### src/rtl/bus_transfer_sequencer.sv
// -----------------------------------------------------------------------------
// bus_transfer_sequencer
//
// Write side of the 32-bit datapath bus. Register-transfer requests
// (source code, destination code) are queued in a small FIFO and each one is
// played out as a timed pair of one-hot strobes. First the source drives the
// bus (DRIVE), then the destination loads it while the source is still
// driving (LOAD). At most one bus driver and at most one loader are active in
// any cycle.
//
// Ports
//   clock      in   1     system clock, rising edge
//   clear      in   1     synchronous active-low reset
//   req_valid  in   1     request present
//   req_src    in   5     source code (0..NSRC-1 legal)
//   req_dst    in   5     destination code (0..NDST-1 legal)
//   req_ready  out  1     request accepted when req_valid & req_ready
//   stall      in   1     holds the sequencer in DRIVE
//   src_out    out  NSRC  one-hot bus-drive enables (registered)
//   dst_in     out  NDST  one-hot register load enables (registered)
//   done       out  1     one-cycle pulse, coincident with dst_in
//   err        out  1     one-cycle pulse after an illegal request handshake
//   busy       out  1     transfer in flight or requests queued
// -----------------------------------------------------------------------------
module bus_transfer_sequencer #(
    parameter int DEPTH = 4,
    parameter int NSRC  = 24,
    parameter int NDST  = 24
) (
    input  logic            clock,
    input  logic            clear,
    input  logic            req_valid,
    input  logic [4:0]      req_src,
    input  logic [4:0]      req_dst,
    output logic            req_ready,
    input  logic            stall,
    output logic [NSRC-1:0] src_out,
    output logic [NDST-1:0] dst_in,
    output logic            done,
    output logic            err,
    output logic            busy
);

    localparam int AW    = (DEPTH > 1) ? $clog2(DEPTH) : 1;
    localparam int CNT_W = AW + 1;

    typedef enum logic [1:0] {
        IDLE  = 2'd0,
        DRIVE = 2'd1,
        LOAD  = 2'd2
    } state_t;

    state_t state_reg, state_next;

    // Request FIFO. Each entry packs {src, dst}. With only a handful of
    // entries the head is read directly so the pop edge can also register
    // the new source strobe.
    logic [9:0]       fifo_mem [DEPTH];
    logic [AW-1:0]    wr_ptr_reg, rd_ptr_reg;
    logic [CNT_W-1:0] count_reg;
    logic             fifo_full, fifo_empty;

    logic [4:0] cur_src_reg, cur_dst_reg;
    logic [4:0] cur_src_next, cur_dst_next;
    logic [4:0] head_src, head_dst;

    logic handshake, legal, push, pop;

    logic [NSRC-1:0] src_onehot, src_next;
    logic [NDST-1:0] dst_onehot, dst_next;
    logic            done_next;

    assign fifo_full  = (count_reg == CNT_W'(DEPTH));
    assign fifo_empty = (count_reg == '0);

    assign req_ready = clear & ~fifo_full;
    assign handshake = req_valid & req_ready;
    assign legal     = ({27'd0, req_src} < 32'(NSRC)) && ({27'd0, req_dst} < 32'(NDST));
    // Illegal requests complete the handshake but never reach the queue.
    assign push      = handshake & legal;
    // The head is taken whenever the sequencer is about to start a new DRIVE.
    assign pop       = clear & ~fifo_empty & ((state_reg == IDLE) || (state_reg == LOAD));

    assign {head_src, head_dst} = fifo_mem[rd_ptr_reg];

    assign busy = (state_reg != IDLE) || !fifo_empty;

    // FIFO storage: data only, no reset needed.
    always_ff @(posedge clock) begin
        if (push) begin
            fifo_mem[wr_ptr_reg] <= {req_src, req_dst};
        end
    end

    // FIFO pointers and occupancy. Pointers wrap naturally (power-of-2 depth).
    always_ff @(posedge clock) begin
        if (!clear) begin
            wr_ptr_reg <= '0;
            rd_ptr_reg <= '0;
            count_reg  <= '0;
        end else begin
            if (push) wr_ptr_reg <= wr_ptr_reg + 1'b1;
            if (pop)  rd_ptr_reg <= rd_ptr_reg + 1'b1;
            case ({push, pop})
                2'b10:   count_reg <= count_reg + 1'b1;
                2'b01:   count_reg <= count_reg - 1'b1;
                default: count_reg <= count_reg;
            endcase
        end
    end

    // Current transfer register.
    assign cur_src_next = pop ? head_src : cur_src_reg;
    assign cur_dst_next = pop ? head_dst : cur_dst_reg;

    always_ff @(posedge clock) begin
        if (!clear) begin
            cur_src_reg <= '0;
            cur_dst_reg <= '0;
        end else begin
            cur_src_reg <= cur_src_next;
            cur_dst_reg <= cur_dst_next;
        end
    end

    // FSM: state register.
    always_ff @(posedge clock) begin
        if (!clear) begin
            state_reg <= IDLE;
        end else begin
            state_reg <= state_next;
        end
    end

    // FSM: next-state logic.
    always_comb begin
        state_next = state_reg;
        case (state_reg)
            IDLE:    if (!fifo_empty) state_next = DRIVE;
            DRIVE:   if (!stall)      state_next = LOAD;
            LOAD:    state_next = fifo_empty ? IDLE : DRIVE;
            default: state_next = IDLE;
        endcase
    end

    // One-hot decoders for the transfer that will be current next cycle.
    generate
        for (genvar gi = 0; gi < NSRC; gi++) begin : g_src_dec
            assign src_onehot[gi] = ({27'd0, cur_src_next} == 32'(gi));
        end
        for (genvar gi = 0; gi < NDST; gi++) begin : g_dst_dec
            assign dst_onehot[gi] = ({27'd0, cur_dst_next} == 32'(gi));
        end
    endgenerate

    // FSM: output logic, evaluated for the upcoming state so the strobes
    // can be registered and stay glitch-free on the bus selects.
    always_comb begin
        src_next  = '0;
        dst_next  = '0;
        done_next = 1'b0;
        case (state_next)
            DRIVE: begin
                src_next = src_onehot;
            end
            LOAD: begin
                src_next  = src_onehot;
                dst_next  = dst_onehot;
                done_next = 1'b1;
            end
            default: ;
        endcase
    end

    always_ff @(posedge clock) begin
        if (!clear) begin
            src_out <= '0;
            dst_in  <= '0;
            done    <= 1'b0;
            err     <= 1'b0;
        end else begin
            src_out <= src_next;
            dst_in  <= dst_next;
            done    <= done_next;
            err     <= handshake & ~legal;
        end
    end

endmodule

### config.mk
export PLATFORM = ihp-sg13g2
export DESIGN_NAME = bus_transfer_sequencer
export DESIGN_NICKNAME = d
export VERILOG_FILES = /design/src/rtl/bus_transfer_sequencer.sv
export SDC_FILE = /design/constraint.sdc
export NUM_CORES = 1
export LEC_CHECK = 0
export BUFFER_PORTS_ARGS = -buffer_cell sg13g2_buf_2
export CAP_MARGIN = 40
export CORE_ASPECT_RATIO = 0.8
export CORE_MARGIN = 20
export CORE_UTILIZATION = 40
export CTS_BUF_LIST = sg13g2_buf_8
export CTS_CLUSTER_SIZE = 8
export DETAILED_ROUTE_END_ITERATION = 8
export GPL_TIMING_DRIVEN = 0
export PLACE_DENSITY = 0.59
export SETUP_SLACK_MARGIN = 0.5
export SLEW_MARGIN = 5
export SYNTH_ARGS = -nofsm -noshare
export SYNTH_HDL_FRONTEND = slang
export SYNTH_SLANG_ARGS = --single-unit
### constraint.sdc
create_clock -name clock -period 1.5 [get_ports clock]
set_input_delay 0.075 -clock clock [delete_from_list [all_inputs] [get_ports clock]]
set_output_delay 0.075 -clock clock [all_outputs]
set_load 0.01 [all_outputs]
==> results of run 1 <==
[routing by layer]
layer   up-vias  GRT usage (%)  wire length [um]
Metal4        0          0.329               453
Metal5        -              0                 0
Metal2     1573           15.5              8810
Metal3       52           10.8              7580
Metal1     1854              -                 -
[worst max path at each step]
| stage | start | slack [ns] | to |
|---|---|---|---|
| 3_5_place_dp | clear | -0.29 | dst_in[20] |
| 2_1_floorplan | count_reg[1] | 0.49 | fifo_mem[1][1] |
| 5_1_grt | count_reg[1] | 0.25 | fifo_mem[1][5] |
| 6_report | count_reg[0] | 0.30 | src_out[4] |
| 4_1_cts | flip-flop | 0.33 | src_out[17] |
| 3_3_place_gp | req_src[3] | 0.25 | fifo_mem[0][0] |
[critical path, stage by stage, from the launching register on]
cell and delay, ns:
dfrbpq_2 0.21, buf_1 0.09, nor3_2 0.11, nor3_2 0.07, buf_8 0.10, buf_16 0.08
nor3_2 0.11, a22oi_1 0.12, buf_4 0.11, nor2_1 0.07
[logic make-up (layout without fill, tap and decap cells)]
kind of cell	Yosys count	in the layout	share of synthesized area, %
AND/OR/NAND/NOR	131	131	12.9
multiplexers	51	51	13.4
flip-flops	110	110	64.2
AO/OA/AOI/OAI	43	43	5.16
buffers and inverters	28	217	3.33
XOR/XNOR	5	5	0.865
other	1	110	0.0865
[power by group]
group / switching (mW) / internal (mW) / total (mW)
Combinational: 0.980 / 1.31 / 2.30
Sequential: 0.150 / 4.40 / 4.55
Clock: 0.715 / 0.857 / 1.57
Total: 1.84 / 6.57 / 8.42
[synth_stat cells, types with 2 or more instances]
library cell,count,area [um2]
nor3_1,12,109
mux2_1,41,744
a22oi_1,18,195
and2_1,6,54.4
buf_4,4,58.1
buf_1,3,21.8
o21ai_1,5,45.4
buf_2,2,18.1
nand3_1,9,81.6
nor2b_1,12,109
mux4_1,10,381
inv_1,14,76.2
xnor2_1,4,58.1
nand2_1,23,167
dfrbpq_1,110,5390
nand3b_1,4,50.8
a21oi_1,18,163
nor2_1,56,406
or3_1,2,25.4
buf_8,4,94.3
[through the flow]
stage	power (mW)	cells	worst slack, ns	utilization (%)
after floorplan	5.48	478	0.489	-
after CTS	8.01	636	0.329	56.8
after detailed placement	5.86	556	-0.288	49.0
after global routing	8.75	667	0.245	59.9
final	8.42	667	0.302	59.9
after global placement	5.79	543	0.252	48.5
[final cells by class]
cell class                      count  area, um2
Buffer                             13        299
Sequential cell                   110       5400
Fill cell                         995       8100
Tie cell                          110        798
Clock buffer                       17        401
Inverter                           15       88.9
Clock inverter                     15       81.6
Timing Repair Buffer              157       1990
Multi-Input combinational cell    230       3020
[timing repair]
item	CTS	global route
resized for setup	105	51
setup buffers	48	30
hold buffers	0	1
hold endpoints to repair	0	1
pin swaps	43	40
setup endpoints to repair	106	109
==> run summary, run 1 <==
The final net count came out at 668. Clock-pin slew was measured on the worst setup and hold paths at 0.04 ns. The data arrival time at the worst-slack endpoint is between 1 and 1.5 ns. The max-fanout violation count is 1. The worst-case headroom to the max-slew limit is 89.1%.

The DRC violation count after routing is 0. In this run, CTS created clock tree buffers numbering 17. The post-detailed-route count of antenna-violating nets is 0. The startpoint of the lowest-slack hold path is clear. The checks that failed: fanout limit.

After synthesis, flip-flops and latches occupy around 64% of the total area. The endpoint required time on the critical path is about 1.6 ns. The register-to-register setup slack came out at 0.30 ns. The first detailed-routing pass took 4 iterations. Setup repair after global routing could not meet its margin everywhere. The worst path uses 79.9% of the clock period. The clock sink count is 110. The fraction of final layout cells with drive strength greater than 1 came out at 32.5%.

The depth of the most critical reg-to-reg path came out at 9. The total routing usage reported by global routing came out at 6.51%. The library cell used most frequently in the layout, excluding fill and tap cells, is tiehi. In this run the cell area of the synthesized design comes to 8390 um2. The global-route wire length before repair came out at 25.2 mm. The sum of net half-perimeters after detailed placement is 11.3 mm. Clock tree synthesis selected as its root buffer the cell buf_8.

The worst hold path terminates at cur_src_reg[4]. The row count came out at 33. STA classifies the critical path startpoint as a flip-flop. The wire length after detailed routing came out at 16.8 mm. The count of buffers from port buffering is 65.

The number of failing setup endpoints in the final timing report came out at 0. The initial antenna violation count was 0. The placeable core region came out at approximately 20,000 um2. The initial cell density of the core is 41.6%. After routing the design area is around 12,000 um2. Across all layers, the routed design uses about 3.5k vias. In this run the critical register-to-register path is captured at src_out[4]. The worst hold path was traced through 3 stages. The post-layout minimum cycle time came out at 1.20 ns.

66 I/O pins were placed. Entering global routing, the biggest net connects 17 pins. For the final routed database, the setup TNS stands at 0 ns. The number of pins exceeding their max-slew limit in the final report is 0.

After synthesis, the mean cell area works out to about 23 um2. The insertion delay to the later sink of the worst-skew pair is approximately 0.23 ns. In the layout the commonest cells are 110 x tiehi, 106 x dfrbpq_1, 83 x buf_2, 46 x buf_1, 41 x mux2_1.

On the final layout, the worst hold slack is about 0.053 ns. The detailed-route vias per instance came out at 5.22. The maximum clock frequency came out at around 0.83 GHz. Summing all placed instances gives a cell area of about 9900 um2. The flip-flop count of the largest register after layout came out at 40. The buffer depth of the longest clock path came out at 2. STA classifies the critical path endpoint as a flip-flop. The number of tap cells inserted came out at 0. For this block, the initial DRC count from the detailed router was around 130. Between clock sinks in the finished design, the worst skew comes to 0.00588 ns. The pin slew with the least headroom to its limit is 0.273 ns. The register with the most flip-flops is fifo_mem. The number of distinct library cells after synthesis came out at 32. The die width came out at 202 um. The startpoint-to-endpoint class of the critical path is reg2reg.

The floorplan step defined a die boundary enclosing around 34,000 um2. The warning count from the yosys run is 1. The maximum level of the CTS H-tree came out at 4. Among all flip-flop cells after synthesis, the most frequent one is dfrbpq_1. Across the run, the number of max-cap violations was 0.

Summed over all layers, the global routing overflow is 0. Of all nets on the critical path, the largest fanout is 7. The post-synthesis cell count came out at 369. The worst supply voltage drop on vdd is 0.0125 V. Dividing the detail-routed wire length by the instance count gives 25.3 um. The largest registers in the layout are fifo_mem: 40 flops, dst_in: 24 flops, src_out: 24 flops.

In this run the power density over the cells is 697 nW/um2. The number of endpoints with negative hold slack in the final report came out at 0. The number of antenna diodes in the final layout is 0. The area growth from synthesis to layout is 43.9%. TritonCTS built the clock tree. The final weighted congestion in routability-driven placement is 0.536. The floorplan die height is 170 um. The class of the worst hold path is in2reg. The worst register-to-register path begins at count_reg[0]. The flow ran to the end, but the final reports show violations. Counting flops and latches in the post-synthesis netlist gives between 100 and 150.

The cell leakage power is 604 nW. The number of global-route vias before repair is 3,744.
Note: power is estimated with default switching activity, not from simulation.
==> run 2: changes to the inputs <==
--- a/config.mk
+++ b/config.mk
@@ -14,7 +14,7 @@
 export CTS_CLUSTER_SIZE = 8
 export DETAILED_ROUTE_END_ITERATION = 8
 export GPL_TIMING_DRIVEN = 0
-export PLACE_DENSITY = 0.59
+export PLACE_DENSITY = 0.61
 export SETUP_SLACK_MARGIN = 0.5
 export SLEW_MARGIN = 5
 export SYNTH_ARGS = -nofsm -noshare
==> constraint.sdc (replaced) <==
create_clock -name clock -period 1 [get_ports clock]
set_input_delay 0.05 -clock clock [delete_from_list [all_inputs] [get_ports clock]]
set_output_delay 0.05 -clock clock [all_outputs]
set_load 0.01 [all_outputs]
==> run 2 against run 1 <==
  * The run ends with hold timing, fanout limit, setup timing unresolved
  * Clock skew is 0.0024 ns higher
  * Utilization is 0.76 points higher
  * Power is 50% higher
  * Largest cell class unchanged
  * Critical endpoint is now dst_in[4]
  * Global-route usage is 0.10 points lower
  * Sequential power is 50% higher
  * Clock-buffer cell count stayed put
==> run summary, run 2 (synthesized netlist as in run 1, its figures left out) <==
The run finished, with violations left. The checks that failed: hold timing, fanout limit, setup timing. The fraction of the core area covered by cells at the end of the flow came out at approximately three fifths. Grouping stages by cell kind, the critical path spends the most delay in buffers and inverters. The clock drives 110 sinks.

The fraction of final layout cells with drive strength greater than 1 is 37.0%. The max-fanout violation count is 1. For this run, the number of standard cells in the final layout without fillers is 660. After detailed routing, the total wire length is 16.5 mm. Clock tree synthesis inserted a total of 17 buffers.

The signal on the critical path passes through buf_8 -> buf_16 -> nor3_2 -> buf_1 -> buf_1 -> buf_2 -> buf_8 -> nor3_2 -> a22oi_1 -> nor2_1. The biggest fanout along the worst timing path came out at 4. The floorplan step defined a die boundary enclosing 34,200 um2.

The count of maximum capacitance violations came out at 0. The number of placed cells counting well taps is 556. The antenna diode count came out at 0. Derived from the worst setup path, the maximum achievable clock frequency is between 0.8 and 0.9 GHz. The count of cells along the worst hold path is 2. The setup skew after layout is 0.00832 ns.

The net switching share of the total power is 21.9%. The endpoint required time on the critical path came out at 1.11 ns. The count of TritonRoute iterations in the first routing pass came out at 4. The final net count came out at 661. The violation count after the first detailed-route iteration is between 100 and 150. The post-detailed-placement cell area is 9960 um2. STA classifies the critical path endpoint as a flip-flop.

The worst-case headroom to the max-slew limit is between 80% and 90%. The pin slew with the least headroom to its limit came out at roughly 0.26 ns. The largest registers in the layout are fifo_mem: 40 flops, dst_in: 24 flops, src_out: 24 flops. The number of global-route vias before repair came to 3,626. The final setup slack of the worst path is -0.188 ns.

The final weighted congestion in routability-driven placement is 0.530. The initial antenna violation count is 0. The library cells used most frequently in the layout, excluding fill and tap cells, are 110 x tiehi, 105 x dfrbpq_1, 81 x buf_2, 44 x buf_8, 41 x mux2_1. Measured along the y axis, the die boundary spans 170 um. The cell area after layout came out at 12,200 um2. The row count is 33.

CTS placed an instance of buf_8 at the clock tree root. The worst register-to-register path has a depth of 10. The cell-internal power came out at 9.90 mW. Of the total power, the clock network draws 18.6%. The startpoint-to-endpoint class of the critical path is reg2reg.

The longest individual stage delay on the worst path came out at 0.18 ns. After detailed routing, no signal wire sits above Metal4. The register with the most flip-flops is fifo_mem. Leaving out fill and tap cells, the most frequent cell in the layout is tiehi.

The global-route wire length before repair came out at 24.8 mm. The number of tap cells inserted came out at 0. Once detailed placement completed, the half-perimeter wirelength came to 11.5 mm. Setup violations remaining at the end of the flow were counted as 105.

The critical-path cell with the highest stage delay is dfrbpq_1. The total routing usage reported by global routing is 6.41%. The net load switching power came out at 2.77 mW. TritonCTS built the clock tree. The routed via count is around 3.4k. The wire length per cell came out at approximately 25 um. Hold timing on the final database bottoms out at a slack of -0.0130 ns.

The worst setup slack after placement is -0.768 ns. The sum of Metal3 wire segment lengths after detailed routing came out at 7.26 mm. Setup repair after global routing could not meet its margin everywhere. The worst supply voltage drop on vdd is 0.0117 V. The die width is just over 200 um. After detailed routing, the wire length on Metal2 is 9.06 mm. The flip-flop count of the largest register after layout came out at 40. The area growth from synthesis to layout came out at 45.7%. In this run the standard cell core region covers 20,200 um2. For this configuration, the core starts out at a cell density of 41.6%. The post-detailed-route count of antenna-violating nets came out at 0.

The setup TNS is -12.79 ns. The count of buffers from port buffering is 65. The number of buffers and inverters on the critical path is 6. The clock-pin slew reported for the worst setup and hold paths after clock tree synthesis came out at 0.03 ns.

STA classifies the critical path startpoint as a flip-flop. Counting along the longest clock path gives a buffer depth of 2. Sequential cells account for 53.9% of the total power. The overall overflow remaining after global route is 0. The insertion delay to the later sink of the worst-skew pair is around 0.24 ns.

The analysis attributes to cell leakage a power of 594 nW. Counting buffers and inverters, the worst setup path is 10 cells deep. The maximum number of pins on one net before global-route repair came out at 17. The number of endpoints with negative hold slack in the final report is 1. For this design the top-level I/O count stands at 66. The detailed-route vias per instance is 5.17. The min-delay analysis places its worst path in the category in2reg. The Metal4 routed wirelength came out at ~160 um. The final cycle utilization of the critical path came out at 119%. At the worst endpoint, the arrival time is 1.30 ns. The DRC violation count after routing came out at 0. The cell area power density is 1040 nW/um2.

The combinational share of power came out at 27.5%. The maximum level of the CTS H-tree came out at 4. The number of pins exceeding their max-slew limit in the final report came out at 0.

The routed design could run at a clock period as short as 1.19 ns.
[run 2: changes by cell type in the layout (fill, tap and decap cells not counted), sizes merged]
cell         change
buf              -6
dlygate4sd3      -1
[run 2: final cells by class]
| type | instances | area, um2 |
|---|---|---|
| Sequential cell | 110 | 5400 |
| Clock buffer | 17 | 401 |
| Tie cell | 110 | 798 |
| Buffer | 13 | 316 |
| Clock inverter | 15 | 81.6 |
| Timing Repair Buffer | 150 | 2080 |
| Multi-Input combinational cell | 230 | 3070 |
| Inverter | 15 | 88.9 |
| Fill cell | 996 | 7950 |
[run 2: per-stage QoR]
step / hold slack [ns] / total power, mW
global placement: 0.231 / 8.78
finish: -0.0130 / 12.7
CTS: -0.0325 / 12.3
detailed placement: 0.243 / 8.88
global route: -0.0456 / 13.1
floorplan: 0.122 / 8.30
[run 2: worst paths after layout]
path                                     start  slack, ns             end
worst max register to register    state_reg[0]      -0.19       dst_in[4]
worst min-delay path                     stall      -0.01    state_reg[1]
worst min register to register  fifo_mem[3][3]       0.32  fifo_mem[3][3]
worst max-delay path              state_reg[0]      -0.19       dst_in[4]
[run 2: per-layer routing]
metal	vias up	global-route usage, %
Metal4	0	0.0263
Metal5	-	0
Metal2	1532	15.7
Metal3	34	10.5
Metal1	1847	-
[run 2: power groups by stage]
stage | clock, mW | combinational [mW] | sequential (mW)
after floorplan | 0 | 1.48 | 6.82
after global placement | 0 | 1.92 | 6.86
after detailed placement | 0 | 2.00 | 6.88
after CTS | 2.41 | 3.08 | 6.82
after global routing | 2.56 | 3.71 | 6.86
final | 2.36 | 3.49 | 6.83
[run 2: what timing repair did]
action / 4_1_cts / 5_1_grt
gates resized for setup: 124 / 47
hold endpoints to repair: 1 / 2
setup buffers: 51 / 21
cloned: 0 / 0
pin swaps: 43 / 44
endpoints found under the setup margin: 162 / 162
==> run 3: changes to the inputs <==
--- a/config.mk
+++ b/config.mk
@@ -5,7 +5,7 @@
 export SDC_FILE = /design/constraint.sdc
 export NUM_CORES = 1
 export LEC_CHECK = 0
-export BUFFER_PORTS_ARGS = -buffer_cell sg13g2_buf_2
+export BUFFER_PORTS_ARGS = -buffer_cell sg13g2_buf_4
 export CAP_MARGIN = 40
 export CORE_ASPECT_RATIO = 0.8
 export CORE_MARGIN = 20
==> run 3 against run 2 <==
  * The run still ends with hold timing, fanout limit, setup timing unresolved
  * Flip-flop and latch count stayed put
  * Utilization increased by 6.7 points
  * Wire length is 12% higher
  * Critical path depth is 1 higher
==> run summary, run 3 (synthesized netlist as in run 1, its figures left out) <==
The run finished, with violations left. The final reports fail on hold timing, fanout limit, setup timing. The first detailed-routing pass took 4 iterations. The kind of launch point of the worst setup path is a flip-flop. The number of failing setup endpoints in the final timing report is 108. The net switching share of the total power came out at 22.5%. The final layout contains routed wiring with a total length of 18.4 mm.

The routed via count came out at 3,681. The smallest hold slack is -0.0153 ns. In this run the critical register-to-register path is launched from state_reg[0].

The count of cells along the worst hold path came out at 2. The net load switching power is about 3 mW. The slowest stage of the critical path belongs to the cell dfrbpq_2. The worst-case headroom to the max-slew limit is 89.1%. The TritonCTS clock tree is built. The number of global-route vias before repair is 3,763. The clock passes through at most 2 buffers.

The register-to-register setup slack came out at -0.29 ns. The maximum clock frequency is 0.776 GHz. The number of endpoints with negative hold slack in the final report is 1. The clock network is responsible for 17.9% of the overall power. The row count came out at 33.

The cell-internal power came out at 10.4 mW. The post-detailed-placement cell area came out at 10,300 um2. The worst setup path is captured at a flip-flop.

The number of pins exceeding their max-slew limit in the final report came out at 0. The final-layout fill cell count came out at 877. The worst setup slack after placement came out at -0.746 ns. The clock root buffer is buf_8.

The sum of net half-perimeters after detailed placement is 11.6 mm. Global routing used 6.83% of the available tracks across all layers. The final weighted congestion in routability-driven placement is 0.532. The setup TNS is -21.01 ns. The register with the most flip-flops is fifo_mem. The sequential group share of total power came out at 51.3%.

The max-fanout violation count came to 1. The library cell used most frequently in the layout, excluding fill and tap cells, is tiehi. The largest registers in the layout are fifo_mem: 40 flops, dst_in: 24 flops, src_out: 24 flops.

The detail route stage leaves a number of antenna-violating nets equal to 0. The depth of the most critical reg-to-reg path is 11. The worst setup path is of the reg2reg kind. The combinational share of power came out at 30.8%. The post-layout minimum cycle time is 1.29 ns. The end point of the worst hold path is state_reg[1].

TritonCTS created 17 clock buffers. The longest individual stage delay on the worst path is 0.19 ns. Leaving out fill and tap cells, the most frequent cells in the layout are 110 x tiehi, 90 x buf_8, 70 x dfrbpq_1, 48 x buf_1, 41 x mux2_1. The most numerous cell type found on the critical path is buf_1.

The buffer and inverter count on the worst path is 7. The die width came out at ~200 um. The final cycle utilization of the critical path is 129%. In this run the worst path has a maximum fanout of 4.

The violation count after the first detailed-route iteration is 205. Once routing completed, OpenROAD measured the worst setup slack at -0.288 ns. For the worst setup path, the data arrival time is 1.40 ns. The flip-flop count of the largest register after layout is 40. Dividing the detail-routed via count by the number of cells gives 5.33.

In this run the critical register-to-register path is captured at dst_in[5]. The floorplan die height is about 170 um. The initial cell density of the core is 41.6%. The cell family with the largest share of critical-path delay is buffers and inverters. The worst hold path begins at stall. The fraction of the core area covered by cells at the end of the flow is around two thirds. The cell area power density is 984 nW/um2. The clock sink count came out at 110. In this run the worst setup path begins at state_reg[0].

Setup repair after global routing could not meet its margin everywhere. The maximum level of the CTS H-tree is 4. The I/O pin count came out at 66.

The path class of the tightest hold or removal check is in2reg. The clock-pin slew reported for the worst setup and hold paths after clock tree synthesis is 0.04 ns. The full die area is ~34,000 um2. The antenna diode count came out at 0. VDD sags by at most 0.0247 V.

The count of maximum capacitance violations came out at 0. The pin slew with the least headroom to its limit came out at 0.274 ns. Dividing the detail-routed wire length by the instance count gives 26.7 um. The insertion delay to the later sink of the worst-skew pair is 0.24 ns. For this run the aggregate overflow at the end of global routing stands at 0. The setup skew after layout is 0.00599 ns. The DRC violation count after routing came out at 0.

The critical path goes through buf_8 -> buf_16 -> nor3_2 -> buf_1 -> buf_1 -> buf_1 -> buf_1 -> buf_2 -> nor3_2 -> a22oi_1 -> nor2_1. The final net count came out at 692. The cell area after layout came out at 13,600 um2.

Compared with the post-synthesis result, the final layout area differs by 61.8%. The fraction of final layout cells with drive strength greater than 1 came out at 41.0%. The count of buffers from port buffering is 65.

The global-route wire length before repair came out at 26.2 mm. The number of tap cells inserted came out at 0. The endpoint required time on the critical path is 1.12 ns. The maximum number of pins on one net before global-route repair came out at 17.

The total area inside the core boundary comes to 20,200 um2. The initial antenna violation count is 0. The cell leakage power came out at about 560 nW.
## run 3: cell count changes in the layout (fill, tap and decap cells not counted), moves of 4 or more
cell	before	now
buf_8	44	90
buf_1	29	48
dfrbpq_2	5	40
nor2_1	18	22
dlygate4sd3_1	0	13
nor3_1	7	2
buf_2	81	17
nor3_2	6	11
nor2_2	38	34
buf_16	14	19
buf_4	12	24
dfrbpq_1	105	70
## run 3: worst max-delay path by stage
| stage | slack, ns | endpoint | cells past startpoint |
|---|---|---|---|
| final | -0.29 | dst_in[5] | 11 |
| after global routing | -0.39 | state_reg[0] | 13 |
| after CTS | -0.19 | src_out[23] | 6 |
| after detailed placement | -0.75 | dst_in[20] | 10 |
| after global placement | -0.24 | dst_in[6] | 6 |
| after floorplan | -0.01 | fifo_mem[1][1] | 7 |
## run 3: per-stage QoR
| step | cells | power (mW) | hold WS (ns) |
|---|---|---|---|
| 3_3_place_gp | 543 | 8.83 | 0.231 |
| 6_report | 691 | 13.4 | -0.0153 |
| 4_1_cts | 656 | 12.6 | -0.0353 |
| 3_5_place_dp | 556 | 8.94 | 0.228 |
| 2_1_floorplan | 478 | 8.30 | 0.122 |
| 5_1_grt | 691 | 13.8 | -0.0326 |
## run 3: cell type report
cell class	count	area, um2	area share (%)
tie	110	798	5.88
clock buffer	17	401	2.95
sequential	110	5460	40.2
multi-input combinational	230	3100	22.9
timing repair buffer	181	3330	24.5
buffer	13	314	2.31
clock inverter	15	81.6	0.601
inverter	15	88.9	0.655
## run 3: timing repair
action | 4_1_cts | 5_1_grt
hold buffers | 4 | 9
hold endpoints to repair | 7 | 14
setup buffers | 64 | 26
cloned | 0 | 0
resized for setup | 183 | 78
pin swaps | 35 | 45
setup endpoints to repair | 162 | 162
## run 3: power by group through the flow
stage | combinational (mW) | clock [mW] | sequential [mW]
finish | 4.12 | 2.39 | 6.86
CTS | 3.28 | 2.43 | 6.84
global placement | 1.97 | 0 | 6.87
detailed placement | 2.05 | 0 | 6.88
global route | 4.35 | 2.60 | 6.89
floorplan | 1.48 | 0 | 6.82
## run 3: layer usage
| layer | vias up | wire, um | global-route usage, % | share of wire, % |
|---|---|---|---|---|
| Metal1 | 1902 | - | - | - |
| Metal2 | 1698 | 9920 | 17.4 | 54 |
| Metal3 | 81 | 7770 | 10.7 | 42 |
| Metal4 | 0 | 741 | 0.0658 | 4.0 |
| Metal5 | - | 0 | 0 | 0 |
